[src/rtl/reg_def.sv]
// Shared register map, bit positions and FSM encoding for the 8-bit timer.
// Latency: n/a (constants only).
// Backpressure: n/a.
package reg_def;

  // Data path width of the timer and its registers.
  localparam int DATA_WIDTH = 8;

  // Byte addresses; only PADDR[1:0] selects a register.
  localparam logic [1:0] TDR_ADDR  = 2'd0;
  localparam logic [1:0] TCR_ADDR  = 2'd1;
  localparam logic [1:0] TSR_ADDR  = 2'd2;
  localparam logic [1:0] TCNT_ADDR = 2'd3;

  // TCR field positions.
  localparam int TCR_LOAD_BIT   = 7;
  localparam int TCR_UPDOWN_BIT = 5;
  localparam int TCR_EN_BIT     = 4;
  localparam int TCR_CKS_MSB    = 1;
  localparam int TCR_CKS_LSB    = 0;

  // TSR flag positions.
  localparam int TMR_OVF_BIT = 0;
  localparam int TMR_UDF_BIT = 1;

  // APB slave FSM encoding. SETUP is only ever a decoded phase, never stored.
  localparam logic [1:0] ST_IDLE   = 2'd0;
  localparam logic [1:0] ST_SETUP  = 2'd1;
  localparam logic [1:0] ST_ACCESS = 2'd2;

endpackage

[src/rtl/timer_apb_regs_pkg.sv]
// Typed views of the timer control/status registers and byte pack/unpack helpers.
// Latency: n/a (types and pure functions).
// Backpressure: n/a.
package timer_apb_regs_pkg;
  import reg_def::*;

  // Implemented TCR fields; reserved bits are simply not stored.
  typedef struct packed {
    logic       load;
    logic       updown;
    logic       en;
    logic [1:0] cks;
  } tcr_t;

  // Sticky status flags.
  typedef struct packed {
    logic udf;
    logic ovf;
  } tsr_t;

  // Place TCR fields at their architected bit positions, reserved bits read 0.
  function automatic logic [DATA_WIDTH-1:0] tcr_to_byte(input tcr_t t);
    logic [DATA_WIDTH-1:0] b;
    b = '0;
    b[TCR_LOAD_BIT]                = t.load;
    b[TCR_UPDOWN_BIT]              = t.updown;
    b[TCR_EN_BIT]                  = t.en;
    b[TCR_CKS_MSB:TCR_CKS_LSB]     = t.cks;
    return b;
  endfunction

  // Pull the implemented TCR fields out of a written byte; reserved bits dropped.
  function automatic tcr_t byte_to_tcr(input logic [DATA_WIDTH-1:0] b);
    tcr_t t;
    t.load   = b[TCR_LOAD_BIT];
    t.updown = b[TCR_UPDOWN_BIT];
    t.en     = b[TCR_EN_BIT];
    t.cks    = b[TCR_CKS_MSB:TCR_CKS_LSB];
    return t;
  endfunction

  // Place TSR flags at their bit positions, everything else reads 0.
  function automatic logic [DATA_WIDTH-1:0] tsr_to_byte(input tsr_t s);
    logic [DATA_WIDTH-1:0] b;
    b = '0;
    b[TMR_OVF_BIT] = s.ovf;
    b[TMR_UDF_BIT] = s.udf;
    return b;
  endfunction

endpackage

[src/rtl/timer_apb_regs_if.sv]
// APB bus bundle between the APB master and the timer register slave.
// Latency: n/a (wiring only).
// Backpressure: slave stalls the master with PREADY low.
interface timer_apb_regs_if
  import reg_def::*;
#(
  parameter int ADDR_WIDTH = 8
);
  logic                  PSEL;
  logic                  PENABLE;
  logic                  PWRITE;
  logic [ADDR_WIDTH-1:0] PADDR;
  logic [DATA_WIDTH-1:0] PWDATA;
  logic [DATA_WIDTH-1:0] PRDATA;
  logic                  PREADY;
  logic                  PSLVERR;

  modport master (
    output PSEL, PENABLE, PWRITE, PADDR, PWDATA,
    input  PRDATA, PREADY, PSLVERR
  );

  modport slave (
    input  PSEL, PENABLE, PWRITE, PADDR, PWDATA,
    output PRDATA, PREADY, PSLVERR
  );

endinterface

[src/rtl/apb_slave_if.sv]
// APB slave protocol engine: phase tracking, wait states, PREADY/PSLVERR and access strobes.
// Latency: 2 + WAIT_STATES cycles per transfer (setup, then access until the wait count hits 0).
// Backpressure: holds PREADY low for WAIT_STATES access cycles; PSEL drop before PREADY aborts.
module apb_slave_if
  import reg_def::*;
#(
  parameter int ADDR_WIDTH  = 8,
  parameter int WAIT_STATES = 0
) (
  input  logic                  PCLK,
  input  logic                  PRESETn,
  input  logic                  psel_i,
  input  logic                  penable_i,
  input  logic                  pwrite_i,
  input  logic [ADDR_WIDTH-1:0] paddr_i,
  output logic                  pready_o,
  output logic                  err_o,
  output logic                  wr_en_o,
  output logic                  rd_en_o,
  output logic [1:0]            addr_o
);

  logic [1:0] state_q;
  logic [1:0] state_d;
  logic [1:0] cur_state;
  logic [2:0] wcnt_q;
  logic [2:0] wcnt_d;
  logic       addr_bad;
  logic       wr_ro;
  logic       bad_access;
  logic       complete;

  // Any upper address bit set means the access falls outside the four-register map.
  assign addr_bad   = |paddr_i[ADDR_WIDTH-1:2];
  // TCNT is a live counter mirror and cannot be written.
  assign wr_ro      = pwrite_i && (paddr_i[1:0] == TCNT_ADDR);
  assign bad_access = addr_bad | wr_ro;

  // The setup phase is the cycle in which an idle slave first sees PSEL without PENABLE;
  // decoding it combinationally lets back-to-back transfers follow completion directly.
  assign cur_state = ((state_q == ST_IDLE) && psel_i && !penable_i) ? ST_SETUP : state_q;

  assign complete = (cur_state == ST_ACCESS) && psel_i && penable_i && (wcnt_q == 3'd0);

  assign pready_o = complete;
  assign err_o    = complete & bad_access;
  assign wr_en_o  = complete & pwrite_i & ~bad_access;
  assign rd_en_o  = complete & ~pwrite_i & ~bad_access;
  assign addr_o   = paddr_i[1:0];

  // Next-state and wait-count logic for the IDLE/SETUP/ACCESS sequence.
  always_comb begin
    state_d = state_q;
    wcnt_d  = wcnt_q;
    case (cur_state)
      ST_SETUP: begin
        state_d = ST_ACCESS;
        wcnt_d  = 3'(WAIT_STATES);
      end
      ST_ACCESS: begin
        if (!psel_i) begin
          state_d = ST_IDLE;
        end else if (wcnt_q != 3'd0) begin
          wcnt_d = wcnt_q - 3'd1;
        end else if (penable_i) begin
          state_d = ST_IDLE;
        end
      end
      default: begin
        state_d = ST_IDLE;
      end
    endcase
  end

  // State and wait counter registers.
  always_ff @(posedge PCLK or negedge PRESETn) begin
    if (!PRESETn) begin
      state_q <= ST_IDLE;
      wcnt_q  <= 3'd0;
    end else begin
      state_q <= state_d;
      wcnt_q  <= wcnt_d;
    end
  end

endmodule

[src/rtl/timer_apb_regs.sv]
// APB register file for the 8-bit timer: TDR, TCR, sticky W1C TSR and read-only TCNT mirror.
// Latency: writes visible on control outputs the cycle after the completing APB cycle; reads return in the completing cycle.
// Backpressure: PREADY held low for WAIT_STATES access cycles by the protocol engine.
module timer_apb_regs
  import reg_def::*;
  import timer_apb_regs_pkg::*;
#(
  parameter int ADDR_WIDTH  = 8,
  parameter int WAIT_STATES = 0
) (
  input  logic                  PCLK,
  input  logic                  PRESETn,
  timer_apb_regs_if.slave       apb,
  input  logic [DATA_WIDTH-1:0] tcnt_i,
  input  logic                  ovf_set_i,
  input  logic                  udf_set_i,
  output logic [DATA_WIDTH-1:0] tdr_o,
  output logic                  load_o,
  output logic                  updown_o,
  output logic                  en_o,
  output logic [1:0]            cks_o,
  output logic                  ovf_o,
  output logic                  udf_o
);

  logic                  wr_en;
  logic                  rd_en;
  logic                  err;
  logic                  pready;
  logic [1:0]            addr;
  logic [DATA_WIDTH-1:0] tdr_q;
  logic [DATA_WIDTH-1:0] tdr_d;
  tcr_t                  tcr_q;
  tcr_t                  tcr_d;
  tsr_t                  tsr_q;
  tsr_t                  tsr_d;
  logic [DATA_WIDTH-1:0] rdata;

  apb_slave_if #(
    .ADDR_WIDTH  (ADDR_WIDTH),
    .WAIT_STATES (WAIT_STATES)
  ) u_apb (
    .PCLK      (PCLK),
    .PRESETn   (PRESETn),
    .psel_i    (apb.PSEL),
    .penable_i (apb.PENABLE),
    .pwrite_i  (apb.PWRITE),
    .paddr_i   (apb.PADDR),
    .pready_o  (pready),
    .err_o     (err),
    .wr_en_o   (wr_en),
    .rd_en_o   (rd_en),
    .addr_o    (addr)
  );

  // Register updates from committed writes plus counter events; a same-cycle
  // event overrides a W1C clear because the set is applied last.
  always_comb begin
    tdr_d = tdr_q;
    tcr_d = tcr_q;
    tsr_d = tsr_q;
    if (wr_en) begin
      case (addr)
        TDR_ADDR: tdr_d = apb.PWDATA;
        TCR_ADDR: tcr_d = byte_to_tcr(apb.PWDATA);
        TSR_ADDR: begin
          if (apb.PWDATA[TMR_OVF_BIT]) tsr_d.ovf = 1'b0;
          if (apb.PWDATA[TMR_UDF_BIT]) tsr_d.udf = 1'b0;
        end
        default: ;
      endcase
    end
    if (ovf_set_i) tsr_d.ovf = 1'b1;
    if (udf_set_i) tsr_d.udf = 1'b1;
  end

  // Register state; everything clears on reset.
  always_ff @(posedge PCLK or negedge PRESETn) begin
    if (!PRESETn) begin
      tdr_q <= '0;
      tcr_q <= '0;
      tsr_q <= '0;
    end else begin
      tdr_q <= tdr_d;
      tcr_q <= tcr_d;
      tsr_q <= tsr_d;
    end
  end

  // Read mux: data only in the completing cycle of a good read, zero otherwise.
  always_comb begin
    rdata = '0;
    if (rd_en) begin
      case (addr)
        TDR_ADDR:  rdata = tdr_q;
        TCR_ADDR:  rdata = tcr_to_byte(tcr_q);
        TSR_ADDR:  rdata = tsr_to_byte(tsr_q);
        TCNT_ADDR: rdata = tcnt_i;
        default:   rdata = '0;
      endcase
    end
  end

  assign apb.PRDATA  = rdata;
  assign apb.PREADY  = pready;
  assign apb.PSLVERR = err;

  assign tdr_o    = tdr_q;
  assign load_o   = tcr_q.load;
  assign updown_o = tcr_q.updown;
  assign en_o     = tcr_q.en;
  assign cks_o    = tcr_q.cks;
  assign ovf_o    = tsr_q.ovf;
  assign udf_o    = tsr_q.udf;

endmodule

[src/flat_wrapper.sv]
// flat-port wrapper written by rule: the top's interface ports become plain ports
module timer_apb_regs_flat import reg_def::*; import timer_apb_regs_pkg::*;
#(
  parameter int ADDR_WIDTH  = 8,
  parameter int WAIT_STATES = 0
)
  (PCLK, PRESETn, tcnt_i, ovf_set_i, udf_set_i, tdr_o, load_o, updown_o, en_o, cks_o, ovf_o, udf_o, apb_PSEL, apb_PENABLE, apb_PWRITE, apb_PADDR, apb_PWDATA, apb_PRDATA, apb_PREADY, apb_PSLVERR);
  timer_apb_regs_if #(.ADDR_WIDTH(ADDR_WIDTH)) apb_i ();
  input  logic PCLK;
  input  logic PRESETn;
  input  logic [DATA_WIDTH-1:0] tcnt_i;
  input  logic ovf_set_i;
  input  logic udf_set_i;
  output logic [DATA_WIDTH-1:0] tdr_o;
  output logic load_o;
  output logic updown_o;
  output logic en_o;
  output logic [1:0] cks_o;
  output logic ovf_o;
  output logic udf_o;
  input wire logic [$bits(apb_i.PSEL)-1:0] apb_PSEL;
  input wire logic [$bits(apb_i.PENABLE)-1:0] apb_PENABLE;
  input wire logic [$bits(apb_i.PWRITE)-1:0] apb_PWRITE;
  input wire logic [$bits(apb_i.PADDR)-1:0] apb_PADDR;
  input wire logic [$bits(apb_i.PWDATA)-1:0] apb_PWDATA;
  output wire logic [$bits(apb_i.PRDATA)-1:0] apb_PRDATA;
  output wire logic [$bits(apb_i.PREADY)-1:0] apb_PREADY;
  output wire logic [$bits(apb_i.PSLVERR)-1:0] apb_PSLVERR;
  assign apb_i.PSEL = apb_PSEL;
  assign apb_i.PENABLE = apb_PENABLE;
  assign apb_i.PWRITE = apb_PWRITE;
  assign apb_i.PADDR = apb_PADDR;
  assign apb_i.PWDATA = apb_PWDATA;
  assign apb_PRDATA = apb_i.PRDATA;
  assign apb_PREADY = apb_i.PREADY;
  assign apb_PSLVERR = apb_i.PSLVERR;
  timer_apb_regs #(.ADDR_WIDTH(ADDR_WIDTH), .WAIT_STATES(WAIT_STATES)) u_core (.PCLK(PCLK), .PRESETn(PRESETn), .apb(apb_i), .tcnt_i(tcnt_i), .ovf_set_i(ovf_set_i), .udf_set_i(udf_set_i), .tdr_o(tdr_o), .load_o(load_o), .updown_o(updown_o), .en_o(en_o), .cks_o(cks_o), .ovf_o(ovf_o), .udf_o(udf_o));
endmodule
[config.mk]
export PLATFORM = ihp-sg13g2
export DESIGN_NAME = timer_apb_regs_flat
export DESIGN_NICKNAME = d
export VERILOG_FILES = /design/src/rtl/reg_def.sv /design/src/rtl/timer_apb_regs_pkg.sv /design/src/rtl/timer_apb_regs_if.sv /design/src/rtl/apb_slave_if.sv /design/src/rtl/timer_apb_regs.sv /design/src/flat_wrapper.sv
export SDC_FILE = /design/constraint.sdc
export NUM_CORES = 1
export LEC_CHECK = 0
export ABC_AREA = 0
export BUFFER_PORTS_ARGS = -buffer_cell sg13g2_buf_2
export CORE_AREA = 20 20 83 86
export DETAILED_ROUTE_END_ITERATION = 7
export DIE_AREA = 0 0 103 106
export PLACE_DENSITY = 0.9
export SLEW_MARGIN = 25
export SYNTH_ARGS = -nofsm -noshare
export SYNTH_HDL_FRONTEND = slang
export SYNTH_SLANG_ARGS = --single-unit
[constraint.sdc]
create_clock -name PCLK -period 1.9 [get_ports PCLK]
set_input_delay 0.38 -clock PCLK [delete_from_list [all_inputs] [get_ports PCLK]]
set_output_delay 0.38 -clock PCLK [all_outputs]
set_load 0.01 [all_outputs]
# ---- After elaboration in Yosys (flattened, before gate mapping)
# Cells that the tools add are included.
dict set report totals {
  output_inout_bits 25
  register_bits 20
  elab_cells 68
}
dict set report classes {
  bitwise 8
  n_addsub 1
  n_reduce_logical 25
  muxes 16
  eq_ne 9
}
# operator count
set op_table {}
lappend op_table {{$pmux W8 S4} 1}
lappend op_table {{$reduce_bool A2 Y1} 7}
lappend op_table {{$mux W2} 6}
lappend op_table {{$reduce_and A3 Y1} 3}
lappend op_table {{$mux W8} 1}
lappend op_table {{$eq A2 B2 Y1 const B} 3}
lappend op_table {{$logic_and A1 B1 Y1} 6}
lappend op_table {{$mux W3} 2}
lappend op_table {{$ne A3 B3 Y1 const B} 2}
lappend op_table {{$pmux W3 S2} 1}
lappend op_table {{$reduce_and A2 Y1} 3}
lappend op_table {{$reduce_or A6 Y1} 1}
lappend op_table {{$and A1 B1 Y1} 5}
lappend op_table {{$eq A2 B1 Y1 const B} 2}
lappend op_table {{$logic_not A2 Y1} 2}
lappend op_table {{$mux W1} 4}
lappend op_table {{$pmux W2 S2} 1}
lappend op_table {{$logic_not A3 Y1} 1}
lappend op_table {{$reduce_bool A3 Y1} 1}
lappend op_table {{$sub A3 B1 Y3 const B} 1}
lappend op_table {{$ne A2 B1 Y1 const B} 1}
lappend op_table {{$ne A2 B2 Y1 const B} 1}
lappend op_table {{$not A1 Y1} 2}
lappend op_table {{$logic_not A1 Y1} 1}
lappend op_table {{$or A1 B1 Y1} 1}

# ---- Depth between registers and ports, before layout
# Gate-level depths: netlist (run 1).
dict set report depth {
  ltp_word 12
  mapped_depth 5
  depth_no_buf 4
}

# ---- Cells and area by module
# Synthesis (run 1) repeated with hierarchy kept, for this count alone.
dict set report hier_totals {
  hier_cells 103
  area_unflattened_um2 1937.7
}
# module n_inst cells_per_inst area_each_um2
set by_module_without_submodules {}
lappend by_module_without_submodules {timer_apb_regs 1 67 1438.7}
lappend by_module_without_submodules {apb_slave_if 1 36 499.0}

# ---- Least setup slack after synthesis (run 1)
# OpenSTA, ideal clock, no wires.
dict set report synth_timing {
  path_type {input-to-output}
  start {input apb_PADDR[6]}
  end {output apb_PRDATA[2]}
  slack_ns 0.337
  cell_stages 5
  path_buffers 1
  required_ns 1.520
  t_arrival_ns 1.183
  path_cell_list {nor4_2 nand4_1 or2_2 buf_1 nor2_1}
}
dict set report synth_via {
  elab_chain_cells 5
}
# item line
set synth_rtl {}
lappend synth_rtl {{start: declaration} flat_wrapper.sv:24} ;# input wire logic [$bits(apb_i.PADDR)-1:0] apb_PADDR;
lappend synth_rtl {{$reduce_or A6 Y1} apb_slave_if.sv:34} ;# assign addr_bad = |paddr_i[ADDR_WIDTH-1:2];
lappend synth_rtl {{$or A1 B1 Y1} apb_slave_if.sv:37} ;# assign bad_access = addr_bad | wr_ro;
lappend synth_rtl {{$not A1 Y1} apb_slave_if.sv:48} ;# assign rd_en_o = complete & ~pwrite_i & ~bad_access;
lappend synth_rtl {{$and A1 B1 Y1} apb_slave_if.sv:48}
lappend synth_rtl {{$mux W8} timer_apb_regs.sv:93} ;# if (rd_en) begin
lappend synth_rtl {{end: declaration} flat_wrapper.sv:26} ;# output wire logic [$bits(apb_i.PRDATA)-1:0] apb_PRDATA;
# Every way passes these cells.

# ---- Worst setup path after layout (run 1)
dict set report layout_timing {
  start {input apb_PADDR[7]}
  end {output apb_PRDATA[5]}
}
# Same word-level chain as after synthesis.

==> results of run 1 <==
## power groups by stage
stage	sequential (uW)	clock [uW]	combinational [uW]
2_1_floorplan	544	0	22.8
3_3_place_gp	544	0	56.1
3_5_place_dp	544	0	59.0
4_1_cts	535	139	59.3
5_1_grt	534	153	64.0
6_report	535	139	59.2
## layout make-up
| class | count | area (um2) | area share [%] |
|---|---|---|---|
| flip-flops and latches | 19 | 931 | 38.7 |
| multi-input cells | 71 | 871 | 36.2 |
| repair buffers | 60 | 535 | 22.3 |
| clock buffers | 5 | 45.4 | 1.89 |
| inverters | 3 | 16.3 | 0.679 |
| clock inverters | 1 | 5.44 | 0.226 |
## synth_stat cells (2+ instances only)
cell,count
a21oi_1,2
a22oi_1,7
and2_1,6
buf_1,3
dfrbpq_1,19
inv_1,3
mux2_1,16
mux4_1,2
nand2_1,7
nand2b_1,2
nand3_1,2
nor2_1,10
nor2b_1,4
nor3_2,3
o21ai_1,4
## metrics by stage
step	setup WS, ns	total power, uW
finish	0.331	733
global route	0.260	751
CTS	0.328	733
detailed placement	0.316	603
global placement	0.359	600
floorplan	0.337	567
## sequential cells by signal (all words and copies together) (netlist names)
signal / cells
u_core.en_o: 1
u_core.u_apb.wcnt_q: 3
u_core.u_apb.state_q: 1
u_core.load_o: 1
u_core.updown_o: 1
u_core.cks_o: 2
u_core.ovf_o: 1
u_core.udf_o: 1
u_core.tdr_o: 8
## critical path, stage by stage
cell and delay [ns]:
buf_2 0.06, nor4_2 0.16, nand4_1 0.16, or2_2 0.23, nor2_1 0.10, buf_2 0.11
## worst max path at each step
stage	from	endpoint	slack [ns]	cells after the start
detailed placement	apb_PADDR[7]	u_core.tdr_o[4]	0.32	6
global route	apb_PADDR[7]	apb_PRDATA[5]	0.26	6
CTS	apb_PADDR[7]	apb_PRDATA[5]	0.33	6
floorplan	apb_PADDR[6]	apb_PRDATA[2]	0.34	5
finish	apb_PADDR[7]	apb_PRDATA[5]	0.33	6
global placement	apb_PADDR[6]	apb_PRDATA[0]	0.36	6
## layer usage
metal | track usage, % | wire length [um]
Metal3 | 9.84 | 2260
Metal5 | 0 | 0
Metal4 | 0.0460 | 111
Metal2 | 16.3 | 2410
## cell families after synthesis
| kind of cell | count (synthesis) | synth area share [%] |
|---|---|---|
| compound gates | 13 | 7.09 |
| flops | 19 | 50.6 |
| simple gates | 40 | 20.3 |
| mux | 18 | 19.9 |
| buf+inv | 6 | 2.07 |
## layout by cell type, fill, tap and decap left out, drive strengths merged, types with 2 or more instances in the layout
cell type / instances
buf: 65
dfrbpq: 19
mux2: 16
nor2: 10
a22oi: 7
nand2: 7
and2: 6
nor2b: 4
inv: 4
o21ai: 4
nor3: 4
mux4: 2
nand3: 2
nand2b: 2
a21oi: 2
or2: 2
==> qor.csv, run 1 <==
metric,value,unit
Tcrit/Tclk final,82.6,%
Syn Std Cell Area,1840,um2
Layout Area Growth over Synthesis,30.7,%
drt pass-1 iters,4,
Slew headroom,85.5,%
CTS max path bufs,2,
Port-buffer cells,55,
DRC viols,0,
register share of total power,72.9,%
nature of the critical path endpoint,output port,
R2R Setup Slk,0.58,ns
Psw,115,uW
status,"complete, no violations",
Inst Count DP,153,
Combinational Power Share,8.1,%
PostCTS Resize Cnt,0,
initial antenna violation count,0,
worst skew pair latency,0.19,ns
site row count,16,
DRT Wirelength,4.77,mm
Fin. Hold Viols,0,
Area after DPL,2350,um2
syn_nets,127,
hold_buf cts,0,
Hold Path Depth,1,
CP required,1.52,ns
Clock Skew,0.00576,ns
vias in the first global route,1020,
Synth Instances,96,
share of cells above drive strength 1,40.9,%
chip height,106,um
hpwl dp,4.00,mm
Worst EP arrival,1.19,ns
PwrDens,305,nW/um2
reg2reg end,u_core.tdr_o[3],
"Avg Cell Area, Syn",19.2,um2
core region area,3770,um2
reg2reg path depth,5,
post-route setup TNS,0,ns
Hold Path Sink,u_core.u_apb.wcnt_q[2],
Peak Freq,0.637,GHz
Final Core Density,63.7,%
final instance area,2400,um2
num ports,56,
largest area contributor in the netlist,dfrbpq_1,
fin. max-slew vios,0,
fill count,206,
total track usage,6.30,%
peak supply drop,0.00452,V
Static Leakage,0.0979,uW
Clock Tree Root,buf_2,
post-route ant nets,0,
WHS,0.329,ns
critical path peak fanout,8,
Slew @ Worst Pin,0.364,ns
CTS tree,built,
synthesis warning total,1,
kind of critical path,in2out,
Final #Nets,191,
Cell variety after synth,21,
fin cells,159,
switching portion of total power,15.6,%
Final GP Congestion,0.599,
DIE AREA,10900,um2
pin count of the biggest net entering global routing,9,
max-fanout violation count,0,
htree depth,2,
sequential-to-total area share from yosys stat,50.6,%
WL/cell,30.0,um
post-synth top area share,50.6,%
via count,929,
first-pass GRT wire length,7.33,mm
clk sinks,19,
startpoint class of the critical path,input pin,
setup bufs post-CTS,0,
via density per instance,5.84,
"top cells by area, synth","dfrbpq_1 51%, mux2_1 16%, mux4_1 4.1%",
synthesis-stage register bit count,19,
DRT iter0 DRCs,37,
Synth Flop Type,dfrbpq_1,
R2R Path Start,u_core.u_apb.state_q[1],
Diodes inserted,0,
"Reg clk slew, reported paths",0.06,ns
Final Critical Period,1.57,ns
clock share of power,19.0,%
RSZ-0062 raised after global routing,no,
Final setup violation count,0,
initial core utilization,48.8,%
well tap count,0,
global route overflow,0,
min-delay src,u_core.u_apb.wcnt_q[2],
die width,103,um
CTS buffer count,5,
HP Class,reg2reg,
Max-Cap Viols,0,
Pint,619,uW
(Power assumes the default switching activity.)
==> inputs of run 2 (changes only) <==
Settings changed: CORE_AREA 20 20 83 86 to unset, CORE_MARGIN set to 20, CORE_UTILIZATION set to 42, DIE_AREA 0 0 103 106 to unset, PLACE_DENSITY 0.9 to 0.85.
Clock period 1.9 ns to 1.4 ns, I/O delays scaled along.
==> qor.csv, run 2 (synthesis gave the netlist of run 1 again) <==
metric,value,unit
Static Leakage,0.108,uW
Worst EP arrival,1.11,ns
Layout Area Growth over Synthesis,35.4,%
R2R Path Start,u_core.u_apb.state_q[1],
worst setup margin,0.00966,ns
via density per instance,5.96,
Area after DPL,2390,um2
status,"complete, no violations",
Final Core Density,62.6,%
global route overflow,0,
Metal4 routed WL,229,um
dpl ws,0.0252,ns
DRC viols,0,
clk sinks,19,
CTS buffer count,5,
Clock Tree Root,buf_2,
Metal3 usage,8.16,%
Metal2 Usage GRT,17.3,%
site row count,16,
kind of critical path,reg2out,
num ports,56,
worst skew pair latency,0.18,ns
PwrDens,398,nW/um2
Max-Cap Viols,0,
DRT Metal2 WL,2.73,mm
fin. max-slew vios,0,
total track usage,6.09,%
Hold Path Sink,u_core.u_apb.state_q[1],
most used routing layer,Metal2,
chip height,106,um
post-route setup TNS,0,ns
CTS tree,built,
Slew @ Worst Pin,0.265,ns
Peak Freq,0.719,GHz
"Reg clk slew, reported paths",0.06,ns
Hold Path Depth,2,
pin count of the biggest net entering global routing,9,
CP required,1.12,ns
startpoint class of the critical path,flip-flop,
first-pass GRT wire length,7.14,mm
Fin. Hold Viols,0,
register area,934,um2
final instance area,2490,um2
most frequent cells in the layout,"63 x buf_2, 17 x dfrbpq_1, 16 x mux2_1",
hpwl dp,4.06,mm
Clock Skew,0.00400,ns
drt pass-1 iters,4,
min-delay src,apb_PSEL,
htree depth,2,
max-fanout violation count,0,
"most common cell after layout, fill and taps aside",buf_2,
Diodes inserted,0,
peak supply drop,0.00312,V
RSZ-0062 raised after global routing,yes,
Inst Count DP,157,
critical path peak fanout,8,
CTS max path bufs,2,
Slew headroom,89.4,%
share of cells above drive strength 1,44.6,%
DRT Wirelength,4.83,mm
DRT iter0 DRCs,89,
Final GP Congestion,0.546,
post-route ant nets,0,
initial core utilization,46.3,%
Metal4 GRT Util,0.132,%
Port-buffer cells,55,
Worst Setup SP,u_core.u_apb.state_q[1],
max FFs per register,8,
Final Critical Period,1.39,ns
reg2reg end,u_core.tdr_o[6],
fin cells,166,
fill count,211,
initial antenna violation count,0,
nature of the critical path endpoint,output port,
DIE AREA,11300,um2
well tap count,0,
via count,989,
multi-input logic area,882,um2
vias in the first global route,1033,
die width,106,um
HP Class,in2reg,
R2R Setup Slk,0.18,ns
Tcrit/Tclk final,99.3,%
routed length on Metal3,1.87,mm
WL/cell,29.1,um
reg2reg path depth,7,
Final #Nets,198,
Final setup violation count,0,
core region area,3980,um2
==> run 2: cell types whose count changed in the layout (fill, tap and decap cells not counted), sizes merged <==
cell,change
buf,+7
==> run 2: what timing repair did <==
item | in CTS | in global routing
setup buffers | 4 | 2
hold buffers | 0 | 0
endpoints found under the setup margin | 8 | 21
resized for setup | 1 | 8
pin swaps | 3 | 7
==> run 2: worst max-delay path by stage <==
stage	end	slack, ns	cells after the start
2_1_floorplan	apb_PRDATA[2]	0.04	5
3_3_place_gp	u_core.tdr_o[0]	0.05	7
3_5_place_dp	u_core.en_o	0.03	7
4_1_cts	apb_PRDATA[7]	0.009	5
5_1_grt	apb_PRDATA[4]	-0.09	5
6_report	apb_PRDATA[3]	0.01	5
==> run 2: cell type report <==
| type | count | share of cell area, % |
|---|---|---|
| Clock buffer | 5 | 1.82 |
| Inverter | 3 | 0.655 |
| Clock inverter | 1 | 0.218 |
| Sequential cell | 19 | 37.5 |
| Multi-Input combinational cell | 71 | 35.4 |
| Timing Repair Buffer | 67 | 24.4 |
==> run 2: where the power goes <==
group | switching [uW] | internal, uW
combinational | 36.6 | 43.5
sequential | 1.91 | 725
clock | 112 | 73.1
==> run 2: layer usage <==
metal / vias to the layer above / part of all wire (%)
Metal3: 55 / 39
Metal5: - / 0
Metal1: 498 / -
Metal2: 436 / 57
Metal4: 0 / 4.7
==> run 2: critical path, stage by stage (launching register included) <==
cell and delay [ns]:
dfrbpq_2 0.22, and3_1 0.13, nand4_1 0.14, or2_2 0.25
nor2_1 0.09, buf_2 0.10
==> run 2: through the flow <==
| stage | hold slack, ns | power (uW) |
|---|---|---|
| floorplan | 0.286 | 769 |
| global route | 0.261 | 1020 |
| finish | 0.278 | 992 |
| global placement | 0.303 | 814 |
| detailed placement | 0.306 | 816 |
| CTS | 0.267 | 994 |
==> inputs of run 3 (changes only) <==
Settings changed: CORE_UTILIZATION 42 to 47, PLACE_DENSITY 0.85 to 0.9, REMOVE_ABC_BUFFERS set to 1.
Clock period 1.4 ns to 1.3 ns, I/O delays scaled along.
==> qor.csv, run 3 (synthesis gave the netlist of run 1 again) <==
metric,value,unit
status,finished with violations,
Slew @ Worst Pin,0.249,ns
reg2reg path depth,6,
Final Core Density,70.2,%
PwrDens,433,nW/um2
CTS buffer count,5,
hpwl dp,4.15,mm
CP required,1.04,ns
Layout Area Growth over Synthesis,35.0,%
vias in the first global route,1001,
Inst Count DP,157,
worst setup margin,-0.0111,ns
Diodes inserted,0,
DRT iter0 DRCs,113,
DRC viols,0,
Clock Tree Root,buf_2,
CTS max path bufs,2,
DIE AREA,10500,um2
R2R Setup Slk,0.19,ns
Max-Cap Viols,0,
failing checks,negative setup slack,
Setup crit end,apb_PRDATA[5],
CTS tree,built,
dpl ws,-0.00904,ns
max FFs per register,8,
initial antenna violation count,0,
via density per instance,6.01,
global route overflow,0,
Worst Setup SP,apb_PADDR[6],
Tcrit/Tclk final,101,%
max-fanout violation count,0,
R2R Path Start,u_core.u_apb.state_q[1],
hold_buf cts,0,
pin count of the biggest net entering global routing,9,
Area after DPL,2390,um2
DRT Wirelength,5.03,mm
peak supply drop,0.00479,V
Clock Skew,0.00584,ns
Port-buffer cells,55,
well tap count,0,
Final #Nets,199,
Worst EP arrival,1.05,ns
drt pass-1 iters,4,
fin cells,167,
htree depth,2,
"most common cell after layout, fill and taps aside",buf_2,
most frequent cells in the layout,"64 x buf_2, 16 x mux2_1, 15 x dfrbpq_1",
num ports,56,
core region area,3540,um2
Final Critical Period,1.31,ns
WL/cell,30.1,um
clk sinks,19,
post-route ant nets,0,
HP Class,in2reg,
Final GP Congestion,0.533,
Final setup violation count,5,
total track usage,6.71,%
Slew headroom,90.1,%
"Reg clk slew, reported paths",0.06,ns
worst skew pair latency,0.18,ns
die width,103,um
site row count,15,
initial core utilization,52.0,%
Static Leakage,0.0818,uW
chip height,103,um
via count,1004,
startpoint class of the critical path,input pin,
critical path peak fanout,8,
fin. max-slew vios,0,
final instance area,2480,um2
share of cells above drive strength 1,44.9,%
reg2reg end,u_core.tdr_o[7],
Peak Freq,0.763,GHz
nature of the critical path endpoint,output port,
Hold Path Depth,3,
Fin. Hold Viols,0,
RSZ-0062 raised after global routing,yes,
first-pass GRT wire length,7.51,mm
kind of critical path,in2out,
==> run 3: through the flow <==
stage | setup TNS [ns] | hold WS, ns | power (uW)
after floorplan | 0 | 0.286 | 823
after global placement | -0.00420 | 0.304 | 875
after detailed placement | -0.0111 | 0.312 | 880
after CTS | -0.0281 | 0.242 | 1080
after global routing | -0.757 | 0.235 | 1110
final | -0.0316 | 0.249 | 1080
==> run 3: worst min-delay path by stage <==
stage                                 startpoint                endpoint  slack [ns]
final                                  ovf_set_i            u_core.ovf_o        0.25
after global routing                   udf_set_i            u_core.udf_o        0.24
after CTS                              ovf_set_i            u_core.ovf_o        0.24
after detailed placement            u_core.ovf_o            u_core.ovf_o        0.31
after global placement              u_core.udf_o            u_core.udf_o        0.30
after floorplan           u_core.u_apb.wcnt_q[2]  u_core.u_apb.wcnt_q[2]        0.29
==> run 3: where the power goes <==
group / total, uW / switching [uW] / internal [uW]
Clock: 206 / 127 / 79.0
Sequential: 781 / 1.40 / 780
Combinational: 88.1 / 41.8 / 46.3
==> run 3: per-layer routing <==
| layer | up-vias | GRT usage, % | routed length (um) |
|---|---|---|---|
| Metal4 | 0 | 0 | 131 |
| Metal2 | 475 | 20.6 | 3090 |
| Metal1 | 501 | - | - |
| Metal5 | - | 0 | 0 |
| Metal3 | 28 | 7.93 | 1800 |
==> run 3: cell type report <==
class                      instances  area, um2
clock inverter                     1       5.44
multi-input combinational         71        878
inverter                           3       16.3
fill                             170       1050
sequential                        19        938
clock buffer                       5       45.4
timing repair buffer              68        601
==> run 3: repair_timing <==
action	CTS	global route
setup buffers	7	1
pin swaps	3	4
setup endpoints to repair	8	23
resized for setup	4	3
gates cloned	0	0
==> run 3: worst max-delay path: stages <==
cell and delay, ns:
buf_2 0.06, nor4_2 0.17, nand4_1 0.16, or2_2 0.22, nor2_1 0.08, buf_2 0.10
